$ cat src/rtl/sub44_pkg.sv
`default_nettype none
// ============================================================================
// Module   : sub44_pkg
// Brief    : Shared widths, default chunk size and FSM state encoding for the
//            44-bit multi-cycle subtractor.
// Revision : 1.0 - initial release
// ============================================================================
package sub44_pkg;

   localparam int OPA_W           = 44;   // minuend width
   localparam int OPB_W           = 43;   // subtrahend width (zero-extended)
   localparam int RES_W           = 45;   // {borrow, difference}
   localparam int CHUNK_W_DEFAULT = 11;   // bits processed per cycle

   typedef enum logic [1:0] {
      IDLE = 2'd0,
      BUSY = 2'd1,
      DONE = 2'd2
   } sub44_state_t;

endpackage : sub44_pkg
`default_nettype wire

$ cat src/rtl/chunk_subtractor.sv
`default_nettype none
// ============================================================================
// Module   : chunk_subtractor
// Brief    : Combinational W-bit subtractor with borrow in/out. One instance
//            is time-multiplexed across all chunks of the 44-bit operands.
// Revision : 1.0 - initial release
// ============================================================================
module chunk_subtractor #(
   parameter int W = 11
) (
   input  logic [W-1:0] a,
   input  logic [W-1:0] b,
   input  logic         borrow_in,
   output logic [W-1:0] diff,
   output logic         borrow_out
);

   // One extra bit catches the borrow: a negative result wraps into bit W.
   logic [W:0] w_full;

   assign w_full     = {1'b0, a} - {1'b0, b} - {{W{1'b0}}, borrow_in};
   assign diff       = w_full[W-1:0];
   assign borrow_out = w_full[W];

endmodule : chunk_subtractor
`default_nettype wire

$ cat src/rtl/custom_subtractor44_seq.sv
`default_nettype none
// ============================================================================
// Module   : custom_subtractor44_seq
// Brief    : Multi-cycle 44-bit subtractor, Diff = {1'b0,A} - {2'b0,B}.
//            Subtracts CHUNK_W bits per cycle with a registered borrow chain;
//            valid/ready handshakes on both operand and result sides.
//            Optional macro SUB44_ZERO_FLAG_EN adds the Zero output.
//            CHUNK_W must divide 44 (1, 2, 4, 11, 22, 44).
// Revision : 1.0 - initial release
// ============================================================================
module custom_subtractor44_seq
   import sub44_pkg::*;
#(
   parameter int CHUNK_W = CHUNK_W_DEFAULT
) (
   input  logic             clk,
   input  logic             rst_n,
   input  logic             in_valid,
   output logic             in_ready,
   input  logic [OPA_W-1:0] A,
   input  logic [OPB_W-1:0] B,
   output logic             out_valid,
   input  logic             out_ready,
   output logic [RES_W-1:0] Diff
`ifdef SUB44_ZERO_FLAG_EN
   ,
   output logic             Zero
`endif
);

   localparam int N_CHUNKS = OPA_W / CHUNK_W;
   localparam int CNT_W    = (N_CHUNKS > 1) ? $clog2(N_CHUNKS) : 1;
   localparam logic [CNT_W-1:0] c_LAST = CNT_W'(N_CHUNKS - 1);

   sub44_state_t       r_state;
   sub44_state_t       w_next_state;
   logic [CNT_W-1:0]   r_cnt;
   logic [OPA_W-1:0]   r_a;        // minuend, shifted right one chunk per cycle
   logic [OPA_W-1:0]   r_b;        // zero-extended subtrahend, shifted likewise
   logic [OPA_W-1:0]   r_res;      // result, filled from the top chunk downwards
   logic               r_borrow;
   logic               w_accept;
   logic               w_out_fire;
   logic               w_busy;
   logic               w_last;
   logic [CHUNK_W-1:0] w_diff;
   logic               w_borrow_out;
   logic [OPA_W-1:0]   w_res_next;

   assign w_accept   = in_valid && in_ready;
   assign w_out_fire = out_valid && out_ready;
   assign w_busy     = (r_state == BUSY);
   assign w_last     = (r_cnt == c_LAST);

   // Operand shifting means the active chunk is always the low slice, so the
   // single subtractor sees no wide operand mux.
   chunk_subtractor #(
      .W (CHUNK_W)
   ) u_chunk (
      .a          (r_a[CHUNK_W-1:0]),
      .b          (r_b[CHUNK_W-1:0]),
      .borrow_in  (r_borrow),
      .diff       (w_diff),
      .borrow_out (w_borrow_out)
   );

   // Result slot register: after N_CHUNKS shifts chunk 0 lands in the low bits.
   generate
      if (N_CHUNKS == 1) begin : g_single
         assign w_res_next = w_diff;
      end else begin : g_multi
         assign w_res_next = {w_diff, r_res[OPA_W-1:CHUNK_W]};
      end
   endgenerate

   // State register.
   always_ff @(posedge clk or negedge rst_n) begin
      if (!rst_n) r_state <= IDLE;
      else        r_state <= w_next_state;
   end

   // Next-state logic.
   always_comb begin
      w_next_state = r_state;
      case (r_state)
         IDLE:    if (w_accept)   w_next_state = BUSY;
         BUSY:    if (w_last)     w_next_state = DONE;
         DONE:    if (w_out_fire) w_next_state = IDLE;
         default:                 w_next_state = IDLE;
      endcase
   end

   // Handshake outputs decoded from state.
   always_comb begin
      in_ready  = (r_state == IDLE);
      out_valid = (r_state == DONE);
   end

   // Datapath: capture on accept, one chunk per BUSY cycle, hold otherwise.
   always_ff @(posedge clk or negedge rst_n) begin
      if (!rst_n) begin
         r_cnt    <= '0;
         r_a      <= '0;
         r_b      <= '0;
         r_res    <= '0;
         r_borrow <= 1'b0;
      end else if (w_accept) begin
         r_cnt    <= '0;
         r_a      <= A;
         r_b      <= {1'b0, B};
         r_borrow <= 1'b0;
      end else if (w_busy) begin
         r_cnt    <= r_cnt + 1'b1;
         r_a      <= r_a >> CHUNK_W;
         r_b      <= r_b >> CHUNK_W;
         r_res    <= w_res_next;
         r_borrow <= w_borrow_out;
      end
   end

   assign Diff = {r_borrow, r_res};

`ifdef SUB44_ZERO_FLAG_EN
   logic r_nonzero;

   // Sticky record of any nonzero chunk result within the current operation.
   always_ff @(posedge clk or negedge rst_n) begin
      if (!rst_n)        r_nonzero <= 1'b0;
      else if (w_accept) r_nonzero <= 1'b0;
      else if (w_busy)   r_nonzero <= r_nonzero | (|w_diff);
   end

   assign Zero = ~r_nonzero & ~r_borrow;
`endif

endmodule : custom_subtractor44_seq
`default_nettype wire

$ cat config.mk
export PLATFORM = asap7
export DESIGN_NAME = custom_subtractor44_seq
export DESIGN_NICKNAME = d
export VERILOG_FILES = /design/src/rtl/sub44_pkg.sv /design/src/rtl/chunk_subtractor.sv /design/src/rtl/custom_subtractor44_seq.sv
export SDC_FILE = /design/constraint.sdc
export NUM_CORES = 1
export LEC_CHECK = 0
export ABC_AREA = 1
export BUFFER_PORTS_ARGS = -buffer_cell BUFx3_ASAP7_75t_R
export CORE_UTILIZATION = 35
export CORNER = BC
export DETAILED_ROUTE_END_ITERATION = 6
export PLACE_DENSITY_LB_ADDON = 0.15
export SYNTH_ARGS = -nofsm -noshare
export SYNTH_HDL_FRONTEND = slang
export SYNTH_SLANG_ARGS = --single-unit
export TNS_END_PERCENT = 100
$ cat constraint.sdc
# times in ps, capacitances in fF
create_clock -name clk -period 350 [get_ports clk]
set_clock_uncertainty 10 [all_clocks]
set_input_delay 17.5 -clock clk [delete_from_list [all_inputs] [get_ports clk]]
set_output_delay 17.5 -clock clk [all_outputs]
set_load 0.5 [all_outputs]
=== After elaboration in Yosys (flattened, before gate mapping) ===
Cells that the tools add are included.

* Bits in registers: 137
* Bits in latches: 0
* RAM bits: 0
* Bits in read-only memories: 0
* Output and inout port bits: 47
* Memories kept: 0

* Add/subtract/negate cells: 3
* Multiply operators: 0
* Divide/modulo/power cells: 0
* $lt $le $gt $ge: 0
* Eq/ne operators: 6
* Shifts and indexed selects: 0
* Multiplexer cells: 12
* Bitwise logic cells: 1
* Reductions and logical operators: 6

{| class="wikitable"
|+ Operators with widths
! operator !! number
|-
| 2-to-1 mux 44 bit || 4
|-
| subtractor 11 x 11 -> 12 bit || 1
|-
| subtractor 12 x 1 -> 12 bit || 1
|-
| 2-to-1 mux 2 bit || 5
|-
| inequality test 2 x 1 -> 1 bit, second input constant || 3
|-
| one-hot mux 2 bit (3 select lines) || 1
|-
| equality test 2 bit, second input constant || 2
|-
| AND reduction 3 bit || 1
|-
| adder 2 x 1 -> 2 bit, second input constant || 1
|-
| equality test 2 x 1 -> 1 bit, second input constant || 1
|-
| logical AND 1 bit || 2
|-
| logical NOT 2 bit || 1
|-
| 2-to-1 mux 1 bit || 2
|-
| AND reduction 2 bit || 1
|-
| nonzero test 2 bit || 1
|-
| NOT 1 bit || 1
|}

=== Longest topological paths before layout ===
Gate-level depths: netlist (run 1).

* Depth after elaboration: 4
* Gate-level depth with buffers: 12
* Depth with buffers taken out: 12

=== Hierarchy ===
A second synthesis (run 1) with hierarchy kept.

* Cell total of the unflattened synthesis: 864
* Area total of the unflattened synthesis: 118.185 sq um

{| class="wikitable"
|+ Modules (own cells, without submodules)
! module !! instances !! cells each !! area an instance (sq um)
|-
| custom_subtractor44_seq || 1 || 749 || 105.647
|-
| chunk_subtractor || 1 || 115 || 12.539
|}

=== Least setup slack after synthesis (run 1) ===
No wires, ideal clock.

* Path type: reg-to-reg
* Start point: register r_borrow
* End point: register r_res[43]
* Library setup time: 15.0 ps
* Arrival time: 200.8 ps
* Data required time: 325.0 ps
* Path slack: 124.1 ps
* Stages on the path, launching flop included: 13
* Cell sequence: DFFASRHQNx1 INVx1 FAx1 INVx1 FAx1 INVx1 OAI21x1 AOI21x1 NOR2x1 AOI21x1 OAI21x1 XNOR2x1 AOI21x1

* Cells in the longest elaborated chain, start to end: 1

{| class="wikitable"
|+ Ends and longest elaborated chain
! what !! line !! source
|-
| start: declaration || custom_subtractor44_seq.sv:41 || <nowiki>logic r_borrow;</nowiki>
|-
| start signal: assignment || custom_subtractor44_seq.sv:117 || <nowiki>r_borrow <= w_borrow_out;</nowiki>
|-
| subtractor 12 x 1 -> 12 bit || chunk_subtractor.sv:21 || <nowiki>assign w_full = {1'b0, a} - {1'b0, b} - {{W{1'b0}}, borrow_in};</nowiki>
|-
| end signal: assignment || custom_subtractor44_seq.sv:116 || <nowiki>r_res <= w_res_next;</nowiki>
|-
| end: declaration || custom_subtractor44_seq.sv:40 || <nowiki>logic [OPA_W-1:0] r_res;</nowiki>
|}

Every way passes these cells.
A chain may end at the register's enable or synchronous reset.

=== Worst setup path in the final report (run 1) ===
* Start point: register r_state[1]
* End point: output in_ready

* Cells in the longest elaborated chain, start to end: 1

{| class="wikitable"
|+ Ends and longest elaborated chain
! what !! line !! source
|-
| start: declaration || custom_subtractor44_seq.sv:35 || <nowiki>sub44_state_t r_state;</nowiki>
|-
| start signal: assignment || custom_subtractor44_seq.sv:79 || <nowiki>else r_state <= w_next_state;</nowiki>
|-
| logical NOT 2 bit || custom_subtractor44_seq.sv:95 || <nowiki>in_ready = (r_state == IDLE);</nowiki>
|-
| end: declaration || custom_subtractor44_seq.sv:19 || <nowiki>output logic in_ready,</nowiki>
|}

Every way passes these cells.

==> results of run 1 <==
[flip-flops by register name (all words and copies together) (netlist names)]
signal,flops
r_cnt,2
r_res,44
r_borrow,1
r_a,44
r_state,2
r_b,43
[power groups by stage]
stage	logic [mW]	registers [mW]	clock network [mW]
6_report	2.53	1.12	0.639
3_5_place_dp	2.20	1.13	0
5_1_grt	2.66	1.14	0.664
2_1_floorplan	1.88	1.11	0
4_1_cts	2.44	1.12	0.646
3_3_place_gp	2.19	1.13	0
[per-stage QoR]
| step | power [mW] | instances | utilization, % | area, um2 | hold WS [ps] |
|---|---|---|---|---|---|
| 6_report | 4.29 | 1438 | 53.5 | 151 | 3.59 |
| 5_1_grt | 4.46 | 1438 | 53.5 | 151 | 2.85 |
| 4_1_cts | 4.21 | 1294 | 49.8 | 141 | -39.6 |
| 3_5_place_dp | 3.33 | 1045 | 42.3 | 120 | 23.8 |
| 3_3_place_gp | 3.32 | 1045 | 42.3 | 120 | 23.6 |
| 2_1_floorplan | 3.00 | 821 | - | 106 | -9.40 |
[synth_stat cells, drive strengths merged]
cell type and instances:
AND2 1, AND3 67, AO21 47, AO221 65, AO32 23, AOI21 12, AOI211 1, BUF 45
DFFASRHQN 136, FA 2, INV 152, MAJ 2, NAND2 23, NAND3 1, NOR2 64, OA21 1
OAI21 16, OAI22 1, TIEHI 1, XNOR2 7, XOR2 19
[worst max-delay path by stage]
stage | from | endpoint | slack [ps]
3_3_place_gp | r_borrow | r_res[43] | 116
6_report | r_state[1] | in_ready | 66
2_1_floorplan | r_borrow | r_res[43] | 124
5_1_grt | r_state[1] | in_ready | 59
4_1_cts | r_state[1] | in_ready | 67
3_5_place_dp | r_borrow | r_res[43] | 115
[cell families after synthesis]
group	count (synthesis)
DFF	136
and+or+nand+nor	156
xor gates and xnor gates	26
adders and majority gates	4
AOI/OAI and AO/OA	166
buffers and inverters	197
other	1
[layer usage]
layer | GRT usage, % | part of all wire [%] | vias up
M4 | 2.51 | 8.9 | 90
M5 | 2.57 | 3.5 | 0
M3 | 17.0 | 52 | 519
M6 | 0 | 0 | 0
M7 | 0 | 0 | -
M2 | 17.3 | 35 | 4642
M1 | - | - | 3373
[worst max-delay path, cell delays in order, from the launching register on]
cell	delay [ps]
DFFASRHQNx1	46
BUFx3	48
AND2x2	54
BUFx3	24
[final cells by class]
cell class	instances	area, um2	area share [%]
Tap cell	124	3.62	2.39
Tie cell	136	5.95	3.93
Multi-Input combinational cell	352	38.9	25.7
Timing Repair Buffer	506	39.2	25.9
Clock inverter	8	0.671	0.443
Sequential cell	136	51.6	34.1
Clock buffer	24	4.77	3.15
Inverter	152	6.77	4.47
==> flow_metrics.tcl, run 1 <==
set metrics [dict create \
    drv_cap 0 \
    numClockSinks 136 \
    end_kind "primary output" \
    insertion_delay_ps 63 \
    tns_ps 0 \
    cts_tree "done" \
    ir_drop_mv 7.34 \
    clock_path_buffers 2 \
    cts.clk_slew.worst_paths_ps 12 \
    worstHoldStart "in_valid" \
    grt_max_degree 91 \
    synth_comb_area_leader "compound AO/OA/AOI/OAI gates" \
    min_period_over_period_pct 81.3 \
    ys_warn_count 1 \
    cts-resized-gates 0 \
    first_pass_iters 4 \
    period_minus_slack_ps 284 \
    core_um2 283 \
    r2r_slack_ps 93 \
    switchingPower_mw 1.68 \
    routedWlPerCell_um 1.77 \
    m3RoutedLength_mm 1.33 \
    synth_xor_xnor_area_share_pct 4.21 \
    critPathMaxFanout 71 \
    maxSlewViolCount 0 \
    cts-root-buf "BUFx4" \
    place_hpwl_mm 1.57 \
    die_h_um 18.9 \
    worstMarginPinSlew_ps 163 \
    drive_above_1_share_pct 43.9 \
    synth_cells 686 \
    clkPwrFrac_pct 14.9 \
    layout_common_cells "361 x BUFx2, 144 x INVx1, 142 x BUFx3, 136 x DFFASRHQNx1, 136 x TIEHIx1" \
    detail-route-antenna-nets 0 \
    vias_per_cell 6.00 \
    dieArea_um2 359 \
    finalSetupViolations 0 \
    postCtsSetupRepairBufs 0 \
    synth-simple-area-share_pct 13.8 \
    outcome "complete, no violations" \
    area_growth_pct 50.7 \
    drc 0 \
    hold_path_depth 5 \
    diodes 0 \
    ff2ff_path_depth 6 \
    yosysSeqAreaShare_pct 51.3 \
    power_density_mw_per_mm2 28300 \
    wl_mm 2.54 \
    regToRegStartpoint "r_state[0]" \
    reg2reg_to "r_b[38]" \
    synthAdderAreaFrac_pct 0.668 \
    cts-hold-fix-buffers 217 \
    start_util_pct 35.5 \
    pin_count 138 \
    wirelength_m2_um 894 \
    gr-total-overflow 0 \
    crit_required_ps 323 \
    dr_wl_m4_um 226 \
    nNetsFinal 1394 \
    p_sw_share_pct 39.1 \
    synth_top_area_cell "DFFASRHQNx1" \
    rsz0062_at_grt "false" \
    layout_commonest_cell "BUFx2" \
    timing.final.ws_setup_ps 65.6 \
    grtUsageTotal_pct 8.07 \
    numCtsBuffers 17 \
    cp-start-kind "flip-flop" \
    grt_pass1_wl_mm 3.74 \
    die_w_um 18.9 \
    cellLeakagePower_nw 71.3 \
    relSlewSlack_pct 49.0 \
    pre_cts_ws_ps 115 \
    rows 62 \
    postSynthAreaPerCell_um2 0.146 \
    synth_top_cell_area_share_pct 51.3 \
    synth_compound_area_share_pct 19.9 \
    htree_levels 4 \
    vias 8624 \
    p_seq_share_pct 26.1 \
    holdCritPathClass "in -> reg" \
    synth-seq-cells 136 \
    portBuffers 137 \
    grt_pass1_vias 7620 \
    combPwrFrac_pct 59.0 \
    hold_violations 0 \
    holdPathEnd "r_b[33]" \
    arrival_ps 257 \
    first_iter_violations 295 \
    fillers 1507 \
    netlist_top_cells_area "DFFASRHQNx1 51%, AO221x1 9.4%, INVx1 6.3%" \
    synth_area_um2 100 \
    internal_power_mw 2.61 \
    max_freq_ghz 3.52 \
    criticalPathCategory "reg -> out" \
    gp_routability_congestion 0.542 \
    ys_types 28 \
]
Note: power is estimated with default switching activity, not from simulation.
==> run 2, diff against run 1 <==
ABC_AREA = 0   (was 1)
clock period = 240 ps   (was 350 ps; I/O delays follow)
==> run 2 against run 1 <==
Register-to-register slack lost 110 ps. Hold slack got worse by 1.2 ps. Critical path type is now reg -> reg. Critical endpoint is now r_res[43]. Non-clock buffer count rose by 58. Combinational power grew 64%. Via count grew 9.2%. Worst setup slack got worse by 79 ps. The run now ends with negative setup slack unresolved. Final area is 5.1% higher. Clock-buffer cell count decreased by 6.
==> flow_metrics.tcl, run 2 <==
set metrics [dict create \
    rsz0062_at_grt "true" \
    cts.clk_slew.worst_paths_ps 14 \
    postSynthAreaPerCell_um2 0.144 \
    htree_levels 4 \
    fin_hold_ws_ps 2.44 \
    ys_warn_count 1 \
    internal_power_mw 4.15 \
    p_sw_share_pct 37.9 \
    worstMarginPinSlew_ps 138 \
    first_iter_violations 232 \
    drc 0 \
    outcome "complete, but fails checks" \
    die_h_um 19.2 \
    combPwrFrac_pct 62.0 \
    diodes 0 \
    numClockSinks 136 \
    pin_count 138 \
    timing.final.ws_setup_ps -13.4 \
    layout_common_cells "391 x BUFx2, 163 x BUFx3, 136 x DFFASRHQNx1, 136 x TIEHIx1, 132 x INVx1" \
    synthArstFlopShare_pct 100 \
    grt_pass1_vias 7847 \
    finalSetupViolations 4 \
    routedWlPerCell_um 1.79 \
    maxSlewViolCount 0 \
    power_density_mw_per_mm2 42000 \
    yosysSeqAreaShare_pct 50.0 \
    end_kind "flip-flop" \
    nNetsFinal 1474 \
    criticalPathCategory "reg -> reg" \
    gp_routability_congestion 0.577 \
    synth_commonest_cells "136 x DFFASRHQNx1, 133 x INVx1, 83 x AO21x1, 65 x OR3x1, 50 x BUFx2" \
    layout_commonest_cell "BUFx2" \
    reg_top3 "r_a x44, r_res x44, r_b x43" \
    synth_top_cell_area_share_pct 50.0 \
    clkPwrFrac_pct 12.7 \
    stdcell_count 1519 \
    holdCritPathClass "in -> reg" \
    crit_required_ps 276 \
    period_minus_slack_ps 253 \
    p_seq_share_pct 25.3 \
    ys_types 37 \
    gr-total-overflow 0 \
    drv_cap 0 \
    vias 9414 \
    post_dp_cell_area_um2 124 \
    clock_path_buffers 2 \
    place_hpwl_mm 1.75 \
    first_pass_iters 4 \
    hold_violations 0 \
    die_w_um 19.2 \
    synth_top_area_cell "DFFASRHQNx1" \
    arrival_ps 290 \
    fillers 1529 \
    grt_max_degree 56 \
    cts-root-buf "BUFx4" \
    ff2ff_path_depth 10 \
    area_growth_pct 54.2 \
    drive_above_1_share_pct 49.1 \
    final_area_um2 159 \
    min_period_over_period_pct 106 \
    insertion_delay_ps 64 \
    max_freq_ghz 3.95 \
    vias_per_cell 6.20 \
    placed_cells_incl_taps 1095 \
    synth_ff_type "DFFASRHQNx1" \
    cellLeakagePower_nw 79.4 \
    yosys.cell_count.top_type "DFFASRHQNx1" \
    detail-route-antenna-nets 0 \
    dieArea_um2 367 \
    start_util_pct 35.4 \
    netlist_top_cells_area "DFFASRHQNx1 50%, AO21x1 7.0%, INVx1 5.6%" \
    hold_path_depth 6 \
    synth-seq-cells 136 \
    violations "negative setup slack" \
    reg2reg_to "r_res[43]" \
    synth_cells 715 \
    grt_pass1_wl_mm 3.98 \
    grtUsageTotal_pct 8.49 \
    power_mw 6.68 \
    r2r_slack_ps -13 \
    tns_ps -26.0 \
    regToRegStartpoint "r_b[0]" \
    wl_mm 2.73 \
    ir_drop_mv 12.1 \
    relSlewSlack_pct 56.9 \
    rows 63 \
    critPathMaxFanout 5 \
    worstHoldStart "A[26]" \
    switchingPower_mw 2.53 \
    cts_tree "done" \
    numCtsBuffers 17 \
    core_um2 291 \
    synth_area_um2 103 \
    cp-start-kind "flip-flop" \
    portBuffers 137 \
    holdPathEnd "r_a[26]" \
]
run 2: cells by family after synthesis:
family	count (synthesis)	synth area share (%)
other cells	1	0.0424
simple gates	143	12.6
compound gates	225	24.0
flops	136	50.0
buf+inv	185	9.40
xor+xnor	21	3.28
fa+ha+maj	4	0.650
run 2: area by class of cell:
type	instances	area, um2	share of cell area (%)
clock buffers	18	3.44	2.16
tie cells	136	5.95	3.74
multi-input cells	393	41.9	26.3
well taps	126	3.67	2.31
flip-flops and latches	136	51.6	32.4
repair buffers	564	44.3	27.9
inverters	133	5.83	3.67
clock inverters	13	2.39	1.50
run 2: what timing repair did:
| item | 4_1_cts | 5_1_grt |
|---|---|---|
| setup buffers | 2 | 1 |
| pin swaps | 3 | 1 |
| hold buffers | 229 | 161 |
| hold endpoints to repair | 158 | 69 |
| gates resized for setup | 0 | 0 |
| endpoints found under the setup margin | 3 | 5 |
run 2: per-stage QoR:
stage / util, % / setup WS [ps]
6_report: 54.6 / -13.4
3_3_place_gp: 42.8 / -7.11
5_1_grt: 54.6 / -22.7
4_1_cts: 50.6 / -11.8
2_1_floorplan: - / -11.2
3_5_place_dp: 42.8 / -9.23
run 2: how the worst max path moves through the flow:
stage | start | endpoint | slack, ps | cells past startpoint
after floorplan | r_a[0] | r_res[43] | -11 | 9
after global placement | r_b[0] | r_res[43] | -7 | 10
after detailed placement | r_b[0] | r_res[43] | -9 | 10
after CTS | r_b[0] | r_res[43] | -12 | 10
after global routing | r_b[0] | r_res[43] | -23 | 10
final | r_b[0] | r_res[43] | -13 | 10
run 2: power by group through the flow:
stage	Combinational, mW	Sequential [mW]	Clock, mW
final	4.14	1.69	0.850
after detailed placement	3.51	1.71	0
after floorplan	2.88	1.68	0
after global routing	4.32	1.71	0.888
after CTS	3.94	1.69	0.860
after global placement	3.49	1.71	0
run 2: per-layer routing:
layer  global-route usage, %  wire, um  vias up  share of wire (%)
M1                         -         -     3651                  -
M2                      19.7      1020     5100                 37
M3                      17.2      1370      583                 50
M4                      2.69       255       80                9.4
M5                      1.93        73        0                2.7
M6                         0         0        0                  0
M7                         0         0        -                  0
run 2: worst max-delay path: stages, from the launching register on:
cell and delay [ps]:
DFFASRHQNx1 42, INVx2 10, FAx1 18, INVx1 15, FAx1 18, INVx1 13
MAJx2 22, AO222x2 33, AOI21x1 18, AO221x1 20, OA211x2 19
==> run 3, diff against run 2 <==
CORE_ASPECT_RATIO = 1.2   (was unset)
RECOVER_POWER = 100   (was unset)
==> run 3 against run 2 <==
The run still ends with negative setup slack unresolved. Die area hardly changed. Total power rose by 0.18%. Critical endpoint is now r_b[4]. Cell count rose by 1.1%. Clock power rose by 12%. Non-clock buffer count up 3. Hold slack got worse by 0.38 ps. Worst setup slack gained 2.0 ps.
==> flow_metrics.tcl, run 3 (synthesized netlist as in run 2, its figures left out) <==
set metrics [dict create \
    nNetsFinal 1477 \
    routedWlPerCell_um 1.73 \
    switchingPower_mw 2.47 \
    maxSlewViolCount 0 \
    multi_input_area_um2 41.9 \
    worstMarginPinSlew_ps 169 \
    wirelength_m2_um 961 \
    rows 69 \
    violations "negative setup slack" \
    relSlewSlack_pct 47.2 \
    holdCritPathClass "in -> reg" \
    start_util_pct 35.5 \
    wl_mm 2.65 \
    grt_max_degree 74 \
    insertion_delay_ps 63 \
    cp-start-kind "flip-flop" \
    fillers 1622 \
    dr_wl_m4_um 223 \
    portBuffers 137 \
    ir_drop_mv 12.3 \
    timing.final.ws_setup_ps -11.4 \
    grtUsageTotal_pct 8.50 \
    area_growth_pct 53.4 \
    crit_start "r_state[1]" \
    cts.clk_slew.worst_paths_ps 12 \
    hold_violations 0 \
    stdcell_count 1535 \
    clock_path_buffers 2 \
    numCtsBuffers 17 \
    m3RoutedLength_mm 1.40 \
    cts-root-buf "BUFx4" \
    cellLeakagePower_nw 78.7 \
    internal_power_mw 4.23 \
    grt_pass1_vias 8135 \
    power_density_mw_per_mm2 42300 \
    pin_count 138 \
    place_hpwl_mm 1.72 \
    die_h_um 20.8 \
    drive_above_1_share_pct 49.2 \
    worstHoldStart "A[32]" \
    clkPwrFrac_pct 14.2 \
    first_pass_iters 4 \
    power_mw 6.69 \
    vias_per_cell 6.05 \
    finalSetupViolations 25 \
    grt_pass1_wl_mm 3.97 \
    drc 0 \
    fin_util_pct 54.4 \
    max_freq_ghz 3.98 \
    max_stage_delay_ps 46 \
    final-seq-area_um2 51.6 \
    rsz0062_at_grt "true" \
    gp_routability_congestion 0.548 \
    regToRegStartpoint "r_state[1]" \
    gr-total-overflow 0 \
    placed_cells_incl_taps 1108 \
    min_period_over_period_pct 105 \
    reg_top3 "r_a x44, r_res x44, r_b x43" \
    arrival_ps 289 \
    p_seq_share_pct 25.2 \
    criticalPathCategory "reg -> reg" \
    core_um2 291 \
    end_kind "flip-flop" \
    diodes 0 \
    layout_commonest_cell "BUFx2" \
    crit_slowest_cell "DFFASRHQNx1" \
    die_w_um 17.7 \
    drv_cap 0 \
    layout_common_cells "448 x BUFx2, 136 x DFFASRHQNx1, 136 x TIEHIx1, 132 x INVx1, 115 x BUFx3" \
    outcome "complete, but fails checks" \
    combPwrFrac_pct 60.6 \
    vias 9282 \
    numClockSinks 136 \
    p_sw_share_pct 36.9 \
    period_minus_slack_ps 251 \
    crit_required_ps 278 \
    detail-route-antenna-nets 0 \
    cts_tree "done" \
    cp_cell_sequence "BUFx3 > AND3x2 > BUFx4f > BUFx4f > AO32x1 > BUFx2 > AO21x1 > BUFx2" \
    htree_levels 4 \
    critPathMaxFanout 37 \
    dieArea_um2 368 \
    first_iter_violations 244 \
]
run 3: cell count changes in the layout (fill, tap and decap cells not counted):
cell,before,now
BUFx6f,11,3
BUFx8,0,1
BUFx4f,0,2
BUFx10,16,17
BUFx12,0,5
CKINVDCx6p67,2,0
CKINVDCx5p33,3,0
BUFx2,391,448
BUFx3,163,115
INVx5,4,3
run 3: per-layer routing:
layer	global-route usage, %	vias to the layer above	part of all wire, %
M5	2.57	0	2.5
M7	0	-	0
M2	18.0	5047	36
M4	2.91	70	8.4
M3	17.9	507	53
M6	0	0	0
M1	-	3658	-
run 3: through the flow:
step | setup TNS (ps) | setup slack [ps] | hold slack [ps] | instance area (um2)
floorplan | -11.9 | -11.2 | -14.9 | 109
global placement | -14.2 | -11.4 | 15.8 | 125
detailed placement | -16.4 | -11.9 | 15.5 | 125
CTS | -28.6 | -13.9 | -39.0 | 147
global route | -304 | -17.6 | -0.0326 | 158
finish | -166 | -11.4 | 2.06 | 158
run 3: final timing paths:
check	cells after the start	to	slack, ps
worst max-delay path	8	r_b[4]	-11
min in group asynchronous	5	r_res[33]	6
worst max register to register	8	r_b[4]	-11
worst min register to register	1	r_res[39]	29
max in group asynchronous	6	r_res[29]	140
worst min-delay path	6	r_a[32]	2
run 3: layout make-up:
type	count	share of cell area, %
Clock buffer	25	3.07
Inverter	133	3.69
Timing Repair Buffer	567	27.5
Sequential cell	136	32.6
Tie cell	136	3.76
Tap cell	138	2.54
Clock inverter	7	0.396
Multi-Input combinational cell	393	26.5
run 3: worst max-delay path: cells and delay by family (launching register included):
| family | cells | cell delay [ps] |
|---|---|---|
| buffers and inverters | 5 | 100 |
| DFF | 1 | 46 |
| AOI/OAI and AO/OA | 2 | 33 |
| and+or+nand+nor | 1 | 25 |
run 3: power groups by stage:
| stage | logic (mW) | registers (mW) | clock network (mW) |
|---|---|---|---|
| 2_1_floorplan | 2.88 | 1.68 | 0 |
| 3_3_place_gp | 3.49 | 1.70 | 0 |
| 3_5_place_dp | 3.50 | 1.71 | 0 |
| 4_1_cts | 3.94 | 1.68 | 0.957 |
| 5_1_grt | 4.26 | 1.71 | 0.987 |
| 6_report | 4.06 | 1.68 | 0.950 |
run 3: what timing repair did:
action                                  4_1_cts  5_1_grt
gates resized for setup                       3        1
hold buffers                                229      163
pin swaps                                     6        2
setup buffers                                 3        0
endpoints found under the hold margin       225       70
endpoints found under the setup margin        5        6
